`src/rtl/alu_operand_loader_if.sv`:
```
// Byte-stream input and ALU-operand transaction output of alu_operand_loader.
// The loader connects to the slave modport; the byte source/ALU side uses master.
interface alu_operand_loader_if #(
    parameter int G_N_BIT = 7,
    parameter int G_N_OP  = 4
);
    logic [G_N_BIT:0]  i_data;
    logic              i_valid;
    logic              o_ready;
    logic [G_N_BIT:0]  o_s1;
    logic [G_N_BIT:0]  o_s2;
    logic [G_N_OP-1:0] o_op;
    logic              o_valid;
    logic              i_ready;
    logic [7:0]        o_count;

    modport master (
        output i_data, i_valid, i_ready,
        input  o_ready, o_s1, o_s2, o_op, o_valid, o_count
    );

    modport slave (
        input  i_data, i_valid, i_ready,
        output o_ready, o_s1, o_s2, o_op, o_valid, o_count
    );
endinterface

```
`src/rtl/alu_operand_loader.sv`:
```
// Collects operand 1, operand 2 and opcode from a narrow valid/ready byte stream and issues
// them as one registered ALU transaction. Optional macro: ALU_LOADER_OVERLAP_EN.
module alu_operand_loader #(
    parameter int G_N_BIT = 7,
    parameter int G_N_OP  = 4
) (
    input  logic                 i_clk,
    input  logic                 i_rst,
    input  logic                 i_clr,
    alu_operand_loader_if.slave  bus
);

    typedef enum logic [1:0] {S_A, S_B, S_OP, S_ISSUE} state_t;

    state_t            state;
    logic [G_N_BIT:0]  s1_q;
    logic [G_N_BIT:0]  s2_q;
    logic [G_N_OP-1:0] op_q;
    logic              valid_q;
    logic [7:0]        count_q;
    logic              accept;
    logic              handshake;

    // NOTE: o_ready is gated by i_rst directly so it reads 0 during reset and 1 the moment
    // reset is released, without waiting for a clock edge.
`ifdef ALU_LOADER_OVERLAP_EN
    assign bus.o_ready = ~i_rst & ((state != S_ISSUE) | bus.i_ready);
`else
    assign bus.o_ready = ~i_rst & (state != S_ISSUE);
`endif

    assign accept    = bus.i_valid & bus.o_ready;
    assign handshake = valid_q & bus.i_ready;

    // NOTE: all state uses non-blocking assignments so every register samples pre-edge values.
    always_ff @(posedge i_clk or posedge i_rst) begin
        if (i_rst) begin
            state   <= S_A;
            s1_q    <= '0;
            s2_q    <= '0;
            op_q    <= '0;
            valid_q <= 1'b0;
            count_q <= 8'd0;
        end else if (i_clr) begin
            // Abort drops the partial or pending triple; the counter is left alone.
            state   <= S_A;
            s1_q    <= '0;
            s2_q    <= '0;
            op_q    <= '0;
            valid_q <= 1'b0;
        end else begin
            case (state)
                S_A: if (accept) begin
                    s1_q  <= bus.i_data;
                    state <= S_B;
                end
                S_B: if (accept) begin
                    s2_q  <= bus.i_data;
                    state <= S_OP;
                end
                S_OP: if (accept) begin
                    op_q    <= bus.i_data[G_N_OP-1:0];
                    valid_q <= 1'b1;
                    state   <= S_ISSUE;
                end
                S_ISSUE: if (handshake) begin
                    valid_q <= 1'b0;
                    count_q <= count_q + 8'd1;
`ifdef ALU_LOADER_OVERLAP_EN
                    // The byte offered on the handshake edge is the next operand 1.
                    if (accept) begin
                        s1_q  <= bus.i_data;
                        state <= S_B;
                    end else begin
                        state <= S_A;
                    end
`else
                    state <= S_A;
`endif
                end
                default: state <= S_A;
            endcase
        end
    end

    assign bus.o_s1    = s1_q;
    assign bus.o_s2    = s2_q;
    assign bus.o_op    = op_q;
    assign bus.o_valid = valid_q;
    assign bus.o_count = count_q;

endmodule

```
`src/flat_wrapper.sv`:
```
// flat-port wrapper written by rule: the top's interface ports become plain ports
module alu_operand_loader_flat 
#(
    parameter int G_N_BIT = 7,
    parameter int G_N_OP  = 4
)
  (i_clk, i_rst, i_clr, bus_i_data, bus_i_valid, bus_i_ready, bus_o_ready, bus_o_s1, bus_o_s2, bus_o_op, bus_o_valid, bus_o_count);
  alu_operand_loader_if #(.G_N_BIT(G_N_BIT), .G_N_OP(G_N_OP)) bus_i ();
  input  logic i_clk;
  input  logic i_rst;
  input  logic i_clr;
  input wire logic [$bits(bus_i.i_data)-1:0] bus_i_data;
  input wire logic [$bits(bus_i.i_valid)-1:0] bus_i_valid;
  input wire logic [$bits(bus_i.i_ready)-1:0] bus_i_ready;
  output wire logic [$bits(bus_i.o_ready)-1:0] bus_o_ready;
  output wire logic [$bits(bus_i.o_s1)-1:0] bus_o_s1;
  output wire logic [$bits(bus_i.o_s2)-1:0] bus_o_s2;
  output wire logic [$bits(bus_i.o_op)-1:0] bus_o_op;
  output wire logic [$bits(bus_i.o_valid)-1:0] bus_o_valid;
  output wire logic [$bits(bus_i.o_count)-1:0] bus_o_count;
  assign bus_i.i_data = bus_i_data;
  assign bus_i.i_valid = bus_i_valid;
  assign bus_i.i_ready = bus_i_ready;
  assign bus_o_ready = bus_i.o_ready;
  assign bus_o_s1 = bus_i.o_s1;
  assign bus_o_s2 = bus_i.o_s2;
  assign bus_o_op = bus_i.o_op;
  assign bus_o_valid = bus_i.o_valid;
  assign bus_o_count = bus_i.o_count;
  alu_operand_loader #(.G_N_BIT(G_N_BIT), .G_N_OP(G_N_OP)) u_core (.i_clk(i_clk), .i_rst(i_rst), .i_clr(i_clr), .bus(bus_i));
endmodule
```
`config.mk`:
```
export PLATFORM = asap7
export DESIGN_NAME = alu_operand_loader_flat
export DESIGN_NICKNAME = d
export VERILOG_FILES = /design/src/rtl/alu_operand_loader_if.sv /design/src/rtl/alu_operand_loader.sv /design/src/flat_wrapper.sv
export SDC_FILE = /design/constraint.sdc
export NUM_CORES = 1
export LEC_CHECK = 0
export ABC_AREA = 1
export BUFFER_PORTS_ARGS = -buffer_cell BUFx2_ASAP7_75t_R
export CAP_MARGIN = 20
export CORE_MARGIN = 2
export CORE_UTILIZATION = 50
export CORNER = WC
export CTS_BUF_LIST = BUFx16f_ASAP7_75t_R
export DETAILED_ROUTE_END_ITERATION = 16
export PLACE_DENSITY = 0.86
export SYNTH_ARGS = -nofsm -noshare
export SYNTH_HDL_FRONTEND = slang
export SYNTH_SLANG_ARGS = --single-unit
```
`constraint.sdc`:
```
# times in ps, capacitances in fF
create_clock -name i_clk -period 710 [get_ports i_clk]
set_input_delay 0 -clock i_clk [delete_from_list [all_inputs] [get_ports i_clk]]
set_output_delay 0 -clock i_clk [all_outputs]
set_load 1 [all_outputs]
```
`asap7_excerpts/config.mk`:
```
# From asap7/config.mk (excerpt)
# A value set with ?= is a default, which the design's own settings replace.
export DONT_USE_CELLS          = *x1p*_ASAP7* *xp*_ASAP7*
export DONT_USE_CELLS          += SDF* ICG*
export MIN_ROUTING_LAYER       ?= M2
export MIN_CLK_ROUTING_LAYER   ?= M4
export MAX_ROUTING_LAYER       ?= M7
```
`asap7_excerpts/tech.lef`:
```
# From asap7/lef/asap7_tech_1x_201209.lef (excerpt)
LAYER M1
  TYPE ROUTING ;
  DIRECTION VERTICAL ;
  PITCH 0.036 ;
  WIDTH 0.018 ;
END M1
LAYER M2
  TYPE ROUTING ;
  DIRECTION HORIZONTAL ;
  WIDTH 0.018 ;
  PITCH 0.045 0.036 ;
END M2
LAYER M3
  TYPE ROUTING ;
  DIRECTION VERTICAL ;
  PITCH 0.036 ;
  WIDTH 0.018 ;
END M3
LAYER M4
  TYPE ROUTING ;
  DIRECTION HORIZONTAL ;
  PITCH 0.048 ;
  WIDTH 0.024 ;
END M4
LAYER M5
  TYPE ROUTING ;
  DIRECTION VERTICAL ;
  PITCH 0.048 ;
  WIDTH 0.024 ;
END M5
LAYER M6
  TYPE ROUTING ;
  DIRECTION HORIZONTAL ;
  PITCH 0.064 ;
  WIDTH 0.032 ;
END M6
LAYER M7
  TYPE ROUTING ;
  DIRECTION VERTICAL ;
  PITCH 0.064 ;
  WIDTH 0.032 ;
  TYPE ROUTING ;
  DIRECTION VERTICAL ;
END M7
# From asap7/lef/asap7sc7p5t_28_R_1x_220121a.lef (excerpt)
SITE asap7sc7p5t
  CLASS CORE ;
  SIZE 0.054 BY 0.270 ;
END asap7sc7p5t
```
`asap7_excerpts/setRC.tcl`:
```
# From asap7/setRC.tcl (excerpt)
# kohm/um and fF/um, for estimates until the routed wires are extracted.
set_layer_rc -layer M2 -resistance 4.62311E-02 -capacitance 1.84542E-01
set_layer_rc -layer M3 -resistance 3.63251E-02 -capacitance 1.53955E-01
set_layer_rc -layer M4 -resistance 2.03083E-02 -capacitance 1.89434E-01
set_layer_rc -layer M5 -resistance 1.93005E-02 -capacitance 1.71593E-01
set_layer_rc -layer M6 -resistance 1.18619E-02 -capacitance 1.76146E-01
set_layer_rc -layer M7 -resistance 1.25311E-02 -capacitance 1.47030E-01
set_wire_rc -signal -resistance 3.23151E-02 -capacitance 1.73323E-01
set_wire_rc -clock -resistance 5.13971E-02 -capacitance 1.44549E-01
```
`asap7_excerpts/cells.lib`:
```
/* Parts of the Liberty data used for synthesis and timing (excerpt, values as in the source). It
   holds, for a selection of cell families, the type with the most total area after synthesis of the
   first run. It also covers part of the worst setup path after layout of the first run. Delay
   tables are given for some arcs of that path, cut to the rows and columns near its slews and
   loads. All files have the units and conditions of the first. Other cells, attributes and tables
   are omitted. */
/* asap7/lib/NLDM/asap7sc7p5t_AO_RVT_SS_nldm_211120.lib.gz */
library (asap7sc7p5t_AO_RVT_SS_nldm_211120) {
  delay_model : table_lookup;
  capacitive_load_unit (1,ff);
  leakage_power_unit : "1pW";
  time_unit : "1ps";
  voltage_unit : "1V";
  nom_temperature : 100;
  nom_voltage : 0.63;
  operating_conditions (PVT_0P63V_100C) {
    process : 1;
    temperature : 100;
    voltage : 0.63;
  }
  lu_table_template (delay_template_7x7_x1) {
    variable_1 : input_net_transition;
    variable_2 : total_output_net_capacitance;
  }
  cell (AOI21x1_ASAP7_75t_R) {
    area : 0.11664;
    pin (Y) {
      direction : output;
      function : "(!A1 * !B) + (!A2 * !B)";
      timing () {
        related_pin : "A2";
        timing_sense : negative_unate;
        timing_type : combinational;
        cell_rise (delay_template_7x7_x1) {
          index_1 ("10, 20, 40, 80");
          index_2 ("11.52, 23.04");
          values ( \
            "84.7338, 157.555", \
            "87.3792, 160.26", \
            "92.5412, 165.263", \
            "102.806, 175.137" \
          );
        }
      }
    }
    pin (A1) {
      direction : input;
      capacitance : 1.02945;
      rise_capacitance : 1.02081;
      fall_capacitance : 1.02945;
    }
    pin (A2) {
      direction : input;
      capacitance : 0.885352;
      rise_capacitance : 0.885352;
      fall_capacitance : 0.883103;
    }
    pin (B) {
      direction : input;
      capacitance : 1.06635;
      rise_capacitance : 1.06635;
      fall_capacitance : 1.06424;
    }
  }
}
/* asap7/lib/NLDM/asap7sc7p5t_INVBUF_RVT_SS_nldm_220122.lib.gz */
library (asap7sc7p5t_INVBUF_RVT_SS_nldm_211120) {
  cell (INVx1_ASAP7_75t_R) {
    area : 0.04374;
    leakage_power () {
      value : 707.158;
    }
    pin (Y) {
      direction : output;
      function : "!A";
    }
    pin (A) {
      direction : input;
      capacitance : 0.578766;
      rise_capacitance : 0.578766;
      fall_capacitance : 0.578112;
    }
  }
}
/* asap7/lib/NLDM/asap7sc7p5t_OA_RVT_SS_nldm_211120.lib.gz */
library (asap7sc7p5t_OA_RVT_SS_nldm_211120) {
  lu_table_template (delay_template_7x7_x1) {
    variable_1 : input_net_transition;
    variable_2 : total_output_net_capacitance;
  }
  cell (OAI21x1_ASAP7_75t_R) {
    area : 0.11664;
    leakage_power () {
      value : 1909.21;
    }
    pin (Y) {
      direction : output;
      function : "(!A1 * !A2) + (!B)";
      timing () {
        related_pin : "A2";
        timing_sense : negative_unate;
        timing_type : combinational;
        cell_fall (delay_template_7x7_x1) {
          index_1 ("20, 40, 80");
          index_2 ("0.72, 1.44, 2.88");
          values ( \
            "14.9205, 18.25, 24.5321", \
            "18.8855, 22.7291, 29.7873", \
            "24.6344, 29.6402, 38.1555" \
          );
        }
      }
    }
    pin (A1) {
      direction : input;
      capacitance : 1.02824;
      rise_capacitance : 1.02824;
      fall_capacitance : 1.01848;
    }
    pin (A2) {
      direction : input;
      capacitance : 0.874367;
      rise_capacitance : 0.874367;
      fall_capacitance : 0.872499;
    }
    pin (B) {
      direction : input;
      capacitance : 1.16756;
      rise_capacitance : 1.16664;
      fall_capacitance : 1.16756;
    }
  }
}
/* asap7/lib/NLDM/asap7sc7p5t_SEQ_RVT_SS_nldm_220123.lib */
library (asap7sc7p5t_SEQ_RVT_SS_nldm_220123) {
  lu_table_template (delay_template_7x7) {
    variable_1 : input_net_transition;
    variable_2 : total_output_net_capacitance;
  }
  cell (DFFASRHQNx1_ASAP7_75t_R) {
    area : 0.37908;
    leakage_power () {
      value : 4004.39;
    }
    pin (QN) {
      direction : output;
      function : "IQN";
      timing () {
        related_pin : "CLK";
        timing_sense : non_unate;
        timing_type : rising_edge;
        cell_fall (delay_template_7x7) {
          index_1 ("5, 10, 20");
          index_2 ("5.76, 11.52, 23.04");
          values ( \
            "124.444, 157.11, 215.258", \
            "126.286, 158.988, 217.08", \
            "129.978, 162.66, 220.817" \
          );
        }
      }
    }
    pin (CLK) {
      direction : input;
      capacitance : 0.433982;
      rise_capacitance : 0.433982;
      fall_capacitance : 0.433396;
    }
    pin (D) {
      direction : input;
      capacitance : 0.527811;
      rise_capacitance : 0.527811;
      fall_capacitance : 0.521693;
    }
    pin (RESETN) {
      direction : input;
      capacitance : 0.704025;
      rise_capacitance : 0.704025;
      fall_capacitance : 0.701066;
    }
    pin (SETN) {
      direction : input;
      capacitance : 1.02641;
      rise_capacitance : 1.02641;
      fall_capacitance : 1.0259;
    }
    ff (IQN,IQNN) {
      clear : "!SETN";
      clocked_on : "CLK";
      next_state : "!D";
      preset : "!RESETN";
    }
  }
}
/* asap7/lib/NLDM/asap7sc7p5t_SIMPLE_RVT_SS_nldm_211120.lib.gz */
library (asap7sc7p5t_SIMPLE_RVT_SS_nldm_211120) {
  lu_table_template (delay_template_7x7_x1) {
    variable_1 : input_net_transition;
    variable_2 : total_output_net_capacitance;
  }
  cell (AND2x2_ASAP7_75t_R) {
    area : 0.08748;
    leakage_power () {
      value : 2258.46;
    }
    pin (Y) {
      direction : output;
      function : "(A * B)";
    }
    pin (A) {
      direction : input;
      capacitance : 0.447496;
      rise_capacitance : 0.447496;
      fall_capacitance : 0.437154;
    }
    pin (B) {
      direction : input;
      capacitance : 0.490388;
      rise_capacitance : 0.489888;
      fall_capacitance : 0.490388;
    }
  }
  cell (NAND2x1_ASAP7_75t_R) {
    area : 0.08748;
    leakage_power () {
      value : 1019.9;
    }
    pin (Y) {
      direction : output;
      function : "(!A) + (!B)";
    }
    pin (A) {
      direction : input;
      capacitance : 0.924899;
      rise_capacitance : 0.924899;
      fall_capacitance : 0.89242;
    }
    pin (B) {
      direction : input;
      capacitance : 0.924444;
      rise_capacitance : 0.924352;
      fall_capacitance : 0.924444;
    }
  }
  cell (NOR2x2_ASAP7_75t_R) {
    area : 0.1458;
    pin (Y) {
      direction : output;
      function : "(!A * !B)";
      timing () {
        related_pin : "A";
        timing_sense : negative_unate;
        timing_type : combinational;
        cell_rise (delay_template_7x7_x1) {
          index_1 ("40, 80, 160");
          index_2 ("2.88, 5.76");
          values ( \
            "27.5243, 37.4009", \
            "33.5723, 45.5612", \
            "40.4362, 55.9576" \
          );
        }
      }
      timing () {
        related_pin : "B";
        timing_sense : negative_unate;
        timing_type : combinational;
        cell_fall (delay_template_7x7_x1) {
          index_1 ("40, 80");
          index_2 ("2.88, 5.76");
          values ( \
            "25.9905, 34.0992", \
            "35.3628, 46.5631" \
          );
        }
      }
    }
    pin (A) {
      direction : input;
      capacitance : 1.81013;
      rise_capacitance : 1.75854;
      fall_capacitance : 1.81013;
    }
    pin (B) {
      direction : input;
      capacitance : 1.92722;
      rise_capacitance : 1.92722;
      fall_capacitance : 1.9247;
    }
  }
  cell (OR2x2_ASAP7_75t_R) {
    area : 0.08748;
    pin (Y) {
      direction : output;
      function : "(A) + (B)";
      timing () {
        related_pin : "B";
        timing_sense : positive_unate;
        timing_type : combinational;
        cell_rise (delay_template_7x7_x1) {
          index_1 ("160, 320");
          index_2 ("5.76, 11.52");
          values ( \
            "79.1139, 97.7173", \
            "100.819, 119.657" \
          );
        }
      }
    }
    pin (A) {
      direction : input;
      capacitance : 0.473034;
      rise_capacitance : 0.464643;
      fall_capacitance : 0.473034;
    }
    pin (B) {
      direction : input;
      capacitance : 0.486821;
      rise_capacitance : 0.486821;
      fall_capacitance : 0.485815;
    }
  }
}
```
-- Word-level counts from Yosys, hierarchy flattened
Index checks and enable logic that the tools add are counted.
- reduce and logical (&&, ||, !) cells: 12
- bitwise operators: 5
- $add $sub $neg: 1
- mux-type cells: 18
- eq/ne operators: 8
- operator list (operator ; count):
    $mux 8 ; 5
    $mux 4 ; 3
    $ne 3x2->1 const B ; 4
    $mux 2 ; 5
    $add 8x1->8 const B ; 1
    $pmux 2 s4 ; 1
    $reduce_bool 2->1 ; 4
    $reduce_and 2->1 ; 3
    $reduce_and 3->1 ; 2
    $eq 2x2->1 const B ; 2
    $reduce_and 4->1 ; 1
    $and 1x1->1 ; 3
    $mux 1 ; 3
    $reduce_bool 3->1 ; 1
    $eq 2x1->1 const B ; 1
    $logic_not 2->1 ; 1
    $ne 2x2->1 const B ; 1
    $not 1->1 ; 2
    $pmux 1 s2 ; 1
- input port bits: 13
- output and inout port bits: 30
- flip-flop bits (word level): 31

-- Depth between registers and ports, before layout
Gate-level depths: netlist of the first run.
- depth in word-level cells: 6
- depth in mapped cells: 7
- mapped depth without buffers: 7

-- Least setup slack after synthesis of the first run
No wires, ideal clock.
- path type: register to register
- from: register u_core.state[1]
- to: register u_core.s1_q[0] (netlist: u_core.bus.o_s1[0])
- arrival: 347.4 ps
- stages on the path, launching flop included: 7
- period minus slack after synthesis: 386.7 ps
- path slack: 323.3 ps
- data required time: 670.8 ps
- library setup time: 39.2 ps
- path through: DFFASRHQNx1 INVx1 OA21x2 BUFx6f INVx1 OAI21x1 OAI21x1
- word-level cells in the longest chain between the ends: 5
- ends and longest elaborated chain (item ; RTL line ; RTL):
    start, declared ; alu_operand_loader.sv:15 ; state_t state;
    start signal, assigned ; alu_operand_loader.sv:38 ; state <= S_A;
    start signal, assigned ; alu_operand_loader.sv:46 ; state <= S_A;
    start signal, assigned ; alu_operand_loader.sv:55 ; state <= S_B;
    $ne 2x2->1 ; alu_operand_loader.sv:29 ; assign bus.o_ready = ~i_rst & (state != S_ISSUE);
    $and 1x1->1 ; alu_operand_loader.sv:29 ;
    $and 1x1->1 ; alu_operand_loader.sv:32 ; assign accept = bus.i_valid & bus.o_ready;
    $reduce_bool 2->1 (no line) ; -- ;
    $reduce_and 2->1 (no line) (*) ; -- ;
    end signal, assigned ; alu_operand_loader.sv:54 ; s1_q <= bus.i_data;
    end, declared ; alu_operand_loader.sv:16 ; logic [G_N_BIT:0] s1_q;
Mark *: on every way between the ends. The rest lies on a longest branch, timed or not.
A chain may end at the register's enable or synchronous reset.

-- Worst setup path in the final report of the first run
- from: register u_core.state[0]
- to: register u_core.s2_q[3] (netlist: u_core.bus.o_s2[3])
- word-level cells in the longest chain between the ends: 5
- ends and longest elaborated chain (item ; RTL line ; RTL):
    $ne 2x2->1 ; alu_operand_loader.sv:29 ;
    $and 1x1->1 ; alu_operand_loader.sv:29 ;
    $and 1x1->1 ; alu_operand_loader.sv:32 ;
    $reduce_bool 2->1 (no line) ; -- ;
    $reduce_and 2->1 (no line) (*) ; -- ;
    end signal, assigned ; alu_operand_loader.sv:58 ; s2_q <= bus.i_data;
    end, declared ; alu_operand_loader.sv:17 ; logic [G_N_BIT:0] s2_q;
Marked as above.

-- Use of the excerpt's cells after synthesis of the first run
- instances and area (library cell ; count ; total area (µm²)):
    DFFASRHQNx1 ; 31 ; 11.751
    OAI21x1 ; 44 ; 5.132
    INVx1 ; 40 ; 1.750
    NAND2x1 ; 19 ; 1.662
    AND2x2 ; 7 ; 0.612
    NOR2x2 ; 2 ; 0.292
    AOI21x1 ; 2 ; 0.233
    OR2x2 ; 2 ; 0.175
    other types (16) ; 35 ; 4.097
    total ; 182 ; 25.705

-- Worst setup path after layout of the first run, arc by arc
With extracted wires. A load is pins plus wire; the timer also models wire resistance, so a delay can differ from the table's value at that load.
- path type: register to register
- clock arrival at the launching flip-flop: 53.6 ps
- arc by arc (library cell ; arc ; edges ; wire delay to the input (ps) ; input slew (ps) ; load (fF) ; arc delay (ps) ; output arrival (ps)):
    DFFASRHQNx1 ; CLK -> QN ; rise -> fall ; 0.0 ; 13.2 ; 6.71 ; 132.5 ; 186.1
    NOR2x2 ; A -> Y ; fall -> rise ; 0.7 ; 98.5 ; 3.91 ; 39.6 ; 226.5
    NOR2x2 ; B -> Y ; rise -> fall ; 0.4 ; 52.6 ; 3.12 ; 29.6 ; 256.5
    AOI21x1 ; A2 -> Y ; fall -> rise ; 0.1 ; 29.3 ; 16.81 ; 121.8 ; 378.4
    OR2x2 ; B -> Y ; rise -> rise ; 2.0 ; 256.5 ; 8.05 ; 99.4 ; 479.8
    OAI21x1 ; A2 -> Y ; rise -> fall ; 0.3 ; 69.3 ; 0.73 ; 23.1 ; 503.2
- arrival: 503.2 ps
- data required time: 752.8 ps
- path slack: 249.6 ps

==> impl_metrics.json, run 1 <==
{
  "status": "finished, final reports clean",
  "clock_skew_ps": 2.410,
  "r2r_slack_ps": 250,
  "place_inst": 297,
  "cts_made_buffers": 5,
  "finalHoldViolCount": 0,
  "synth-seq-cells": 31,
  "synth-compound-area-share_pct": 26.04,
  "p_leak_nw": 325.8,
  "multiInputGateArea_um2": 11.36,
  "crit_fanout": 17,
  "clock_latency_ps": 54,
  "io_buffers": 42,
  "ant_nets": 0,
  "die_h_um": 11.17,
  "start_util_pct": 53.83,
  "synth_most_common_cell": "OAI21x1",
  "drv_cap": 0,
  "reg2reg_depth": 5,
  "yosysWarnings": 1,
  "synth_area_leader_cell": "DFFASRHQNx1",
  "grt_pass1_vias": 1670,
  "core_um2": 47.75,
  "cts_root_buf": "BUFx16f",
  "synthDistinctLibCells": 24,
  "grt_pass1_wl_um": 818,
  "overflow": 0,
  "max_freq_ghz": 2.172,
  "grt_use_total_pct": 5.125,
  "synth_xor_xnor_area_share_pct": 1.872,
  "fillCellCount": 266,
  "start_kind": "flop",
  "r2r_start": "u_core.state[0]",
  "cts.clk_slew.worst_paths_ps": 13,
  "synth_top_cell_area_share_pct": 45.72,
  "relSlewSlack_pct": 19.82,
  "dieArea_um2": 124.8,
  "rows": 25,
  "slew_violations": 0,
  "setup_viol": 0,
  "vdd_ir_drop_max_v": 0.001393,
  "rsz0062_at_grt": "false",
  "wl_per_cell_um": 1.636,
  "synth.cells.most_frequent": "OAI21x1 (44), INVx1 (40), DFFASRHQNx1 (31)",
  "period_share_pct": 64.85,
  "worstPathArrival_ps": 503,
  "synth_area_leaders": "DFFASRHQNx1 (46%), OAI21x1 (20%), INVx1 (6.8%), NAND2x1 (6.5%), AND2x2 (2.4%)",
  "cts_htree_levels": 2,
  "ys_async_sr_fraction_pct": 100.0,
  "tightest_slew_ps": 256.6,
  "num_vias": 1780,
  "r2r-end": "u_core.bus.o_s2[3]",
  "synth-main-ff-cell": "DFFASRHQNx1",
  "seqCellArea_um2": 11.75,
  "min_path_type": "input port to flop",
  "cts_tree": "done",
  "drive_above_1_share_pct": 28.68,
  "drcViolationCount": 0,
  "cp-startpoint": "u_core.state[0]",
  "layout.nets": 271,
  "setup_tns_ps": 0,
  "first_pass_iters": 4,
  "post-route-min-period_ps": 460.4,
  "worstSetupEndpoint": "u_core.bus.o_s2[3]",
  "syn_area_per_cell_um2": 0.1412,
  "synth_comb_area_leader": "compound AO/OA/AOI/OAI gates",
  "final_cells": 308,
  "syn_inst": 182,
  "netlist_area_um2": 25.71,
  "numClockSinks": 31,
  "dp_hpwl_um": 403.6,
  "power_density_mw_per_mm2": 4361,
  "insertedDiodeCount": 0,
  "critPathKind": "flop to flop",
  "yosys.area_share.simple_pct": 16.28,
  "end_kind": "flop",
  "cts_buffer_depth": 2,
  "synth.yosys.seq_area_share_pct": 45.72,
  "yosys.area_share.adder_pct": 0,
  "dieWidth_um": 11.17,
  "gp_congestion": 0.5242,
  "grt_start_max_net_pins": 34,
  "syn2layout_area_growth_pct": 27.45,
  "worstPathRequired_ps": 753,
  "final_util_pct": 68.61,
  "viasPerCell": 5.779,
  "wl_um": 504,
  "drtIter0Drc": 63,
  "io_pins": 43
}
-- through the flow --
step           hold slack (ps)  area (µm²)  setup slack, ps  total power [mW]
2_1_floorplan            12.93       27.02            323.3           0.07881
3_3_place_gp             47.34       30.75            261.2           0.08768
3_5_place_dp             47.93       30.75            254.6           0.08831
4_1_cts                  12.23       32.76            254.0            0.1440
5_1_grt                  12.37       32.76            233.4            0.1484
6_report                 12.77       32.76            249.6            0.1429
-- worst max-delay path, cell delays in order, from the launching register on --
cell and delay [ps]:
DFFASRHQNx1 132, NOR2x2 40, NOR2x2 30, AOI21x1 122, OR2x2 99, OAI21x1 23
-- logic make-up after synthesis --
group / count (synthesis)
AOI/OAI and AO/OA: 57
and+or+nand+nor: 43
buffers and inverters: 47
DFF: 31
other: 1
xor gates and xnor gates: 3
-- metal layers --
metal  up-vias  track usage, %  part of all wire, %  wire, µm
M2         959           10.35                   36       181
M1         685               -                    -         -
M6           0               0                    0         0
M4          32           1.612                  7.5        38
M3         104           10.41                   50       253
M7           -               0                    0         0
M5           0           2.617                  6.2        31
-- area by class of cell --
type | instances | share of cell area, %
Clock buffer | 5 | 4.895
Tap cell | 50 | 4.450
Sequential cell | 31 | 35.87
Clock inverter | 2 | 0.3560
Multi-Input combinational cell | 103 | 34.67
Timing Repair Buffer | 46 | 10.24
Tie cell | 31 | 4.139
Inverter | 40 | 5.385
-- cells in the final DEF (no fill, tap or decap) --
cell	count
BUFx2	46
OAI21x1	44
INVx1	39
DFFASRHQNx1	31
TIEHIx1	31
NAND2x1	19
AND2x2	7
NOR2x1	6
OA21x2	5
BUFx16f	5
XOR2x2	3
INVx2	3
AO21x1	3
NOR3x1	2
NAND3x1	2
NOR2x2	2
AOI21x1	2
AND3x1	2
OR2x2	2
AOI211x1	1
AND4x1	1
AOI22x1	1
AO31x2	1
-- state kept, by name, summed over array words and instances (netlist names) --
signal              flops
u_core.state            2
u_core.bus.o_op         4
u_core.bus.o_count      8
u_core.bus.o_s1         8
u_core.bus.o_s2         8
u_core.bus.o_valid      1
-- worst min-delay path by stage --
| stage | depth (start not counted) | to | startpoint | slack [ps] |
|---|---|---|---|---|
| 3_5_place_dp | 3 | u_core.bus.o_s2[6] | bus_i_data[6] | 48 |
| 4_1_cts | 4 | u_core.bus.o_op[1] | bus_i_data[1] | 12 |
| 5_1_grt | 4 | u_core.bus.o_op[3] | bus_i_data[3] | 12 |
| 6_report | 4 | u_core.bus.o_op[1] | bus_i_data[1] | 13 |
| 2_1_floorplan | 1 | bus_o_ready | i_rst | 13 |
| 3_3_place_gp | 3 | u_core.bus.o_s2[6] | bus_i_data[6] | 47 |
-- report_power, final --
| group | switching [mW] | internal [mW] | total, mW |
|---|---|---|---|
| Combinational | 0.0265 | 0.0163 | 0.0431 |
| Sequential | 0.00454 | 0.0402 | 0.0448 |
| Clock | 0.0166 | 0.0384 | 0.0550 |
-- repair_timing --
action,in CTS,in global routing
hold buffers,4,0
gates resized for setup,0,0
hold endpoints to repair,8,0
setup buffers,0,0
No activity file was read; power rests on OpenSTA's default activity.
==> run 2, diff against run 1 <==
- clock period: 710 -> 470 ps (I/O delays scaled with it)
==> impl_metrics.json, run 2 (synthesis results as in run 1) <==
{
  "m4WireLength_um": 48,
  "dieArea_um2": 124.8,
  "hold_ws_ps": 1.829,
  "slew_violations": 0,
  "cts_buffer_depth": 2,
  "crit_fanout": 7,
  "rows": 25,
  "drtIter0Drc": 36,
  "p_leak_nw": 333.3,
  "setup_tns_ps": 0,
  "worstPathRequired_ps": 492,
  "overflow": 0,
  "dp_hpwl_um": 417,
  "dp_slack_ps": 83.75,
  "tightest_slew_ps": 142.4,
  "slowest_delay_ps": 130,
  "cts_made_buffers": 5,
  "status": "finished, final reports clean",
  "grt_start_max_net_pins": 22,
  "num_vias": 1863,
  "core_um2": 47.75,
  "path_depth": 4,
  "end_kind": "flop",
  "fillCellCount": 249,
  "cts_htree_levels": 2,
  "layout.nets": 277,
  "cts.clk_slew.worst_paths_ps": 14,
  "wl_um": 532,
  "max_freq_ghz": 2.528,
  "relSlewSlack_pct": 55.49,
  "worstPathArrival_ps": 418,
  "wl_m2_um": 186,
  "power_density_mw_per_mm2": 6606,
  "final_common_cell": "BUFx2",
  "rsz0062_at_grt": "false",
  "io_pins": 43,
  "grt_pass1_vias": 1745,
  "start_util_pct": 53.83,
  "route.m3.wl_um": 264,
  "period_share_pct": 84.17,
  "clock_latency_ps": 54,
  "cts_root_buf": "BUFx16f",
  "wl_per_cell_um": 1.689,
  "grt_use_total_pct": 5.507,
  "cpMostUsedCell": "NOR3x1",
  "grt_pass1_wl_um": 884,
  "vdd_ir_drop_max_v": 0.002497,
  "path_delay_family": "simple AND/OR/NAND/NOR gates",
  "numClockSinks": 31,
  "cp_num_buf_inv": 0,
  "post-route-min-period_ps": 395.6,
  "viasPerCell": 5.914,
  "ant_nets": 0,
  "fin_ws_ps": 74.40,
  "setup_viol": 0,
  "cts_tree": "done",
  "die_h_um": 11.17,
  "drcViolationCount": 0,
  "reg2reg_depth": 4,
  "gp_congestion": 0.5331,
  "start_kind": "flop",
  "final_cell_mix": "BUFx2 (52), OAI21x1 (44), INVx1 (39), DFFASRHQNx1 (31), TIEHIx1 (31)",
  "drive_above_1_share_pct": 30.57,
  "insertedDiodeCount": 0,
  "io_buffers": 42,
  "first_pass_iters": 2,
  "clock_skew_ps": 2.819,
  "min_path_type": "input port to asynchronous set/reset pin",
  "syn2layout_area_growth_pct": 29.44,
  "dieWidth_um": 11.17,
  "cp_cell_sequence": "NOR3x1 > NAND2x1 > NOR3x1 > XOR2x2",
  "critPathKind": "flop to flop",
  "drv_cap": 0,
  "finalHoldViolCount": 0,
  "slowest_stage": "DFFASRHQNx1"
}
## run 2: cell count changes in the layout (fill, tap and decap cells not counted)
cell   before  now
INVx3       0    1
BUFx2      46   52
## run 2: cell type report
| cell class | instances | area, µm² | share of cell area (%) |
|---|---|---|---|
| multi-input cells | 103 | 11.36 | 34.14 |
| inverters | 40 | 1.764 | 5.302 |
| clock inverters | 3 | 0.1895 | 0.5697 |
| well taps | 50 | 1.458 | 4.382 |
| clock buffers | 5 | 1.604 | 4.820 |
| flip-flops and latches | 31 | 11.75 | 35.32 |
| tie cells | 31 | 1.356 | 4.075 |
| repair buffers | 52 | 3.791 | 11.39 |
## run 2: where the power goes
| group | switching, mW | internal, mW |
|---|---|---|
| clock network | 0.0271 | 0.0587 |
| registers | 0.00717 | 0.0606 |
| logic | 0.0404 | 0.0254 |
## run 2: through the flow
step / total power, mW / cells / utilization, % / area [µm²]
after floorplan: 0.1189 / 212 / - / 27.02
after global placement: 0.1330 / 302 / 65.16 / 31.11
after detailed placement: 0.1339 / 302 / 65.16 / 31.11
after CTS: 0.2204 / 315 / 69.68 / 33.27
after global routing: 0.2273 / 315 / 69.68 / 33.27
final: 0.2198 / 315 / 69.68 / 33.27
## run 2: worst paths after layout
| path | to | slack, ps | start |
|---|---|---|---|
| max in group asynchronous | u_core.bus.o_s1[3] | 339 | i_rst |
| max | u_core.bus.o_count[6] | 74 | u_core.state[0] |
| min reg2reg | u_core.bus.o_op[0] | 83 | u_core.bus.o_op[0] |
| min in group i_clk | u_core.bus.o_op[1] | 12 | bus_i_data[1] |
| max reg2reg | u_core.bus.o_count[6] | 74 | u_core.state[0] |
| min | u_core.bus.o_count[4] | 2 | i_rst |
## run 2: tightest hold or removal path: cells and delay by family
family,cells,cell delay [ps]
buffers and inverters,3,95
## run 2: per-layer routing
metal  up-vias  part of all wire [%]  global-route usage, %
M5           0                   6.0                  2.385
M6           0                     0                      0
M2        1022                    35                  11.61
M7           -                     0                      0
M1         698                     -                      -
M3         112                    50                  11.03
M4          31                   9.0                  1.805
## run 2: repair_timing
action / 4_1_cts / 5_1_grt
setup buffers: 0 / 0
resized for setup: 0 / 0
hold buffers: 5 / 0
endpoints found under the hold margin: 18 / 0
setup endpoints to repair: 0 / 0
==> run 3, diff against run 2 <==
- ABC_AREA: 1 -> 0
- PLACE_DENSITY: 0.86 -> 0.87
- clock period: 470 -> 390 ps (I/O delays scaled with it)
==> impl_metrics.json, run 3 <==
{
  "status": "finished, final reports clean",
  "synth_area_leaders": "DFFASRHQNx1 (52%), OAI21x1 (8.8%), INVx1 (8.4%), OR3x1 (8.2%), XNOR2x2 (3.6%)",
  "drv_cap": 0,
  "cts_tree": "done",
  "grt_use_total_pct": 5.019,
  "core_um2": 43.04,
  "crit_fanout": 6,
  "worstPathRequired_ps": 412,
  "synth_area_leader_cell": "DFFASRHQNx1",
  "cts_setup_buffers": 0,
  "synthDistinctLibCells": 21,
  "first_pass_iters": 2,
  "wl_um": 459,
  "min_path_type": "input port to flop",
  "drive_above_1_share_pct": 33.20,
  "vdd_ir_drop_max_v": 0.002370,
  "hold_ws_ps": 17.68,
  "grt_pass1_vias": 1480,
  "grt_pass1_wl_um": 731,
  "clkPwrFrac_pct": 57.2,
  "insertedDiodeCount": 0,
  "wl_per_cell_um": 1.572,
  "syn_area_per_cell_um2": 0.1402,
  "critPathKind": "flop to flop",
  "slew_violations": 0,
  "syn2layout_area_growth_pct": 34.98,
  "dieArea_um2": 114.4,
  "num_vias": 1615,
  "clock_skew_ps": 2.651,
  "numClockSinks": 31,
  "switching_share_pct": 26.24,
  "io_buffers": 42,
  "cts_root_buf": "BUFx16f",
  "synth_most_common_cell": "INVx1",
  "final_area_um2": 30.27,
  "power_density_mw_per_mm2": 5818,
  "cts_htree_levels": 2,
  "max_freq_ghz": 2.607,
  "drtIter0Drc": 50,
  "post-route-min-period_ps": 383.6,
  "cts_resized": 0,
  "synth.yosys.seq_area_share_pct": 52.41,
  "final_common_cell": "BUFx2",
  "pwr-share-comb_pct": 13.1,
  "dp_hpwl_um": 344.7,
  "syn_inst": 160,
  "gp_congestion": 0.5037,
  "period_share_pct": 98.35,
  "layout.nets": 256,
  "cts_buffer_depth": 2,
  "start_kind": "flop",
  "power_frac_seq_pct": 29.6,
  "end_kind": "flop",
  "worstPathArrival_ps": 405,
  "final_cell_mix": "BUFx2 (54), INVx1 (44), DFFASRHQNx1 (31), TIEHIx1 (31), OR3x1 (21)",
  "netlist_area_um2": 22.42,
  "cts.clk_slew.worst_paths_ps": 13,
  "synth-main-ff-cell": "DFFASRHQNx1",
  "setup_tns_ps": 0,
  "synth.cells.most_frequent": "INVx1 (43), DFFASRHQNx1 (31), OR3x1 (21)",
  "overflow": 0,
  "clock_latency_ps": 54,
  "drcViolationCount": 0,
  "cts_made_buffers": 5,
  "finalHoldViolCount": 0,
  "switching_power_uw": 46.21,
  "io_pins": 43,
  "relSlewSlack_pct": 35.10,
  "fillCellCount": 216,
  "dieWidth_um": 10.70,
  "viasPerCell": 5.531,
  "start_util_pct": 52.10,
  "synth-seq-cells": 31,
  "ant_nets": 0,
  "placed_area_um2": 27.94,
  "ys_async_sr_fraction_pct": 100.0,
  "p_int_uw": 129.6,
  "hold_buffers": 7,
  "grt_start_max_net_pins": 33,
  "setup_viol": 0,
  "synth_top_cell_area_share_pct": 52.41,
  "rows": 24,
  "yosysWarnings": 1,
  "die_h_um": 10.70,
  "tightest_slew_ps": 207.7,
  "p_leak_nw": 331.7,
  "rsz0062_at_grt": "false"
}
[run 3: stage by stage]
| stage | setup slack, ps | utilization, % | total power, mW | cells |
|---|---|---|---|---|
| floorplan | 6.271 | - | 0.06737 | 190 |
| global placement | 17.54 | 64.91 | 0.07452 | 276 |
| detailed placement | 12.41 | 64.91 | 0.07482 | 276 |
| CTS | 9.734 | 70.16 | 0.1768 | 291 |
| global route | 0.05412 | 70.33 | 0.1816 | 292 |
| finish | 6.448 | 70.33 | 0.1761 | 292 |
[run 3: logic make-up after synthesis]
logic type	after synthesis	share of synthesized area [%]
other	1	0.1951
DFF	31	52.41
AOI/OAI and AO/OA	27	13.72
xor gates and xnor gates	7	5.137
buffers and inverters	52	11.31
and+or+nand+nor	42	17.23
[run 3: layout make-up]
type	count	area, µm²	area share (%)
tie	31	1.356	4.480
clock buffer	5	1.604	5.299
tap	48	1.400	4.624
multi-input combinational	76	8.092	26.73
inverter	43	1.895	6.262
sequential	31	11.75	38.82
timing repair buffer	55	4.024	13.29
clock inverter	3	0.1458	0.4817
[run 3: worst paths after layout]
kind	slack [ps]	to	cells past startpoint	startpoint
min in group asynchronous	36	u_core.bus.o_s1[1]	3	i_rst
max	6	u_core.bus.o_count[4]	4	u_core.state[0]
max in group asynchronous	308	u_core.bus.o_s1[7]	3	i_rst
max reg2reg	6	u_core.bus.o_count[4]	4	u_core.state[0]
min reg2reg	82	u_core.bus.o_s1[5]	1	u_core.bus.o_s1[5]
min	18	u_core.state[0]	4	i_rst
[run 3: power groups by stage]
stage               Sequential [mW]  Combinational, mW  Clock (mW)
floorplan                    0.0529             0.0145           0
global placement             0.0528             0.0218           0
detailed placement           0.0528             0.0220           0
CTS                          0.0522             0.0231       0.102
global route                 0.0523             0.0246       0.105
finish                       0.0522             0.0231       0.101
[run 3: worst max-delay path, stage by stage, from the launching register on]
cell,delay (ps)
DFFASRHQNx1,104
OR3x1,57
OR4x2,86
OR3x1,56
XNOR2x2,46
[run 3: routing by layer]
metal | global-route usage [%] | routed length [µm] | vias to the layer above | part of all wire (%)
M4 | 2.149 | 45 | 29 | 9.8
M3 | 9.850 | 228 | 104 | 50
M2 | 10.42 | 158 | 854 | 34
M5 | 2.101 | 26 | 0 | 5.7
M7 | 0 | 0 | - | 0
M1 | - | - | 628 | -
M6 | 0 | 0 | 0 | 0
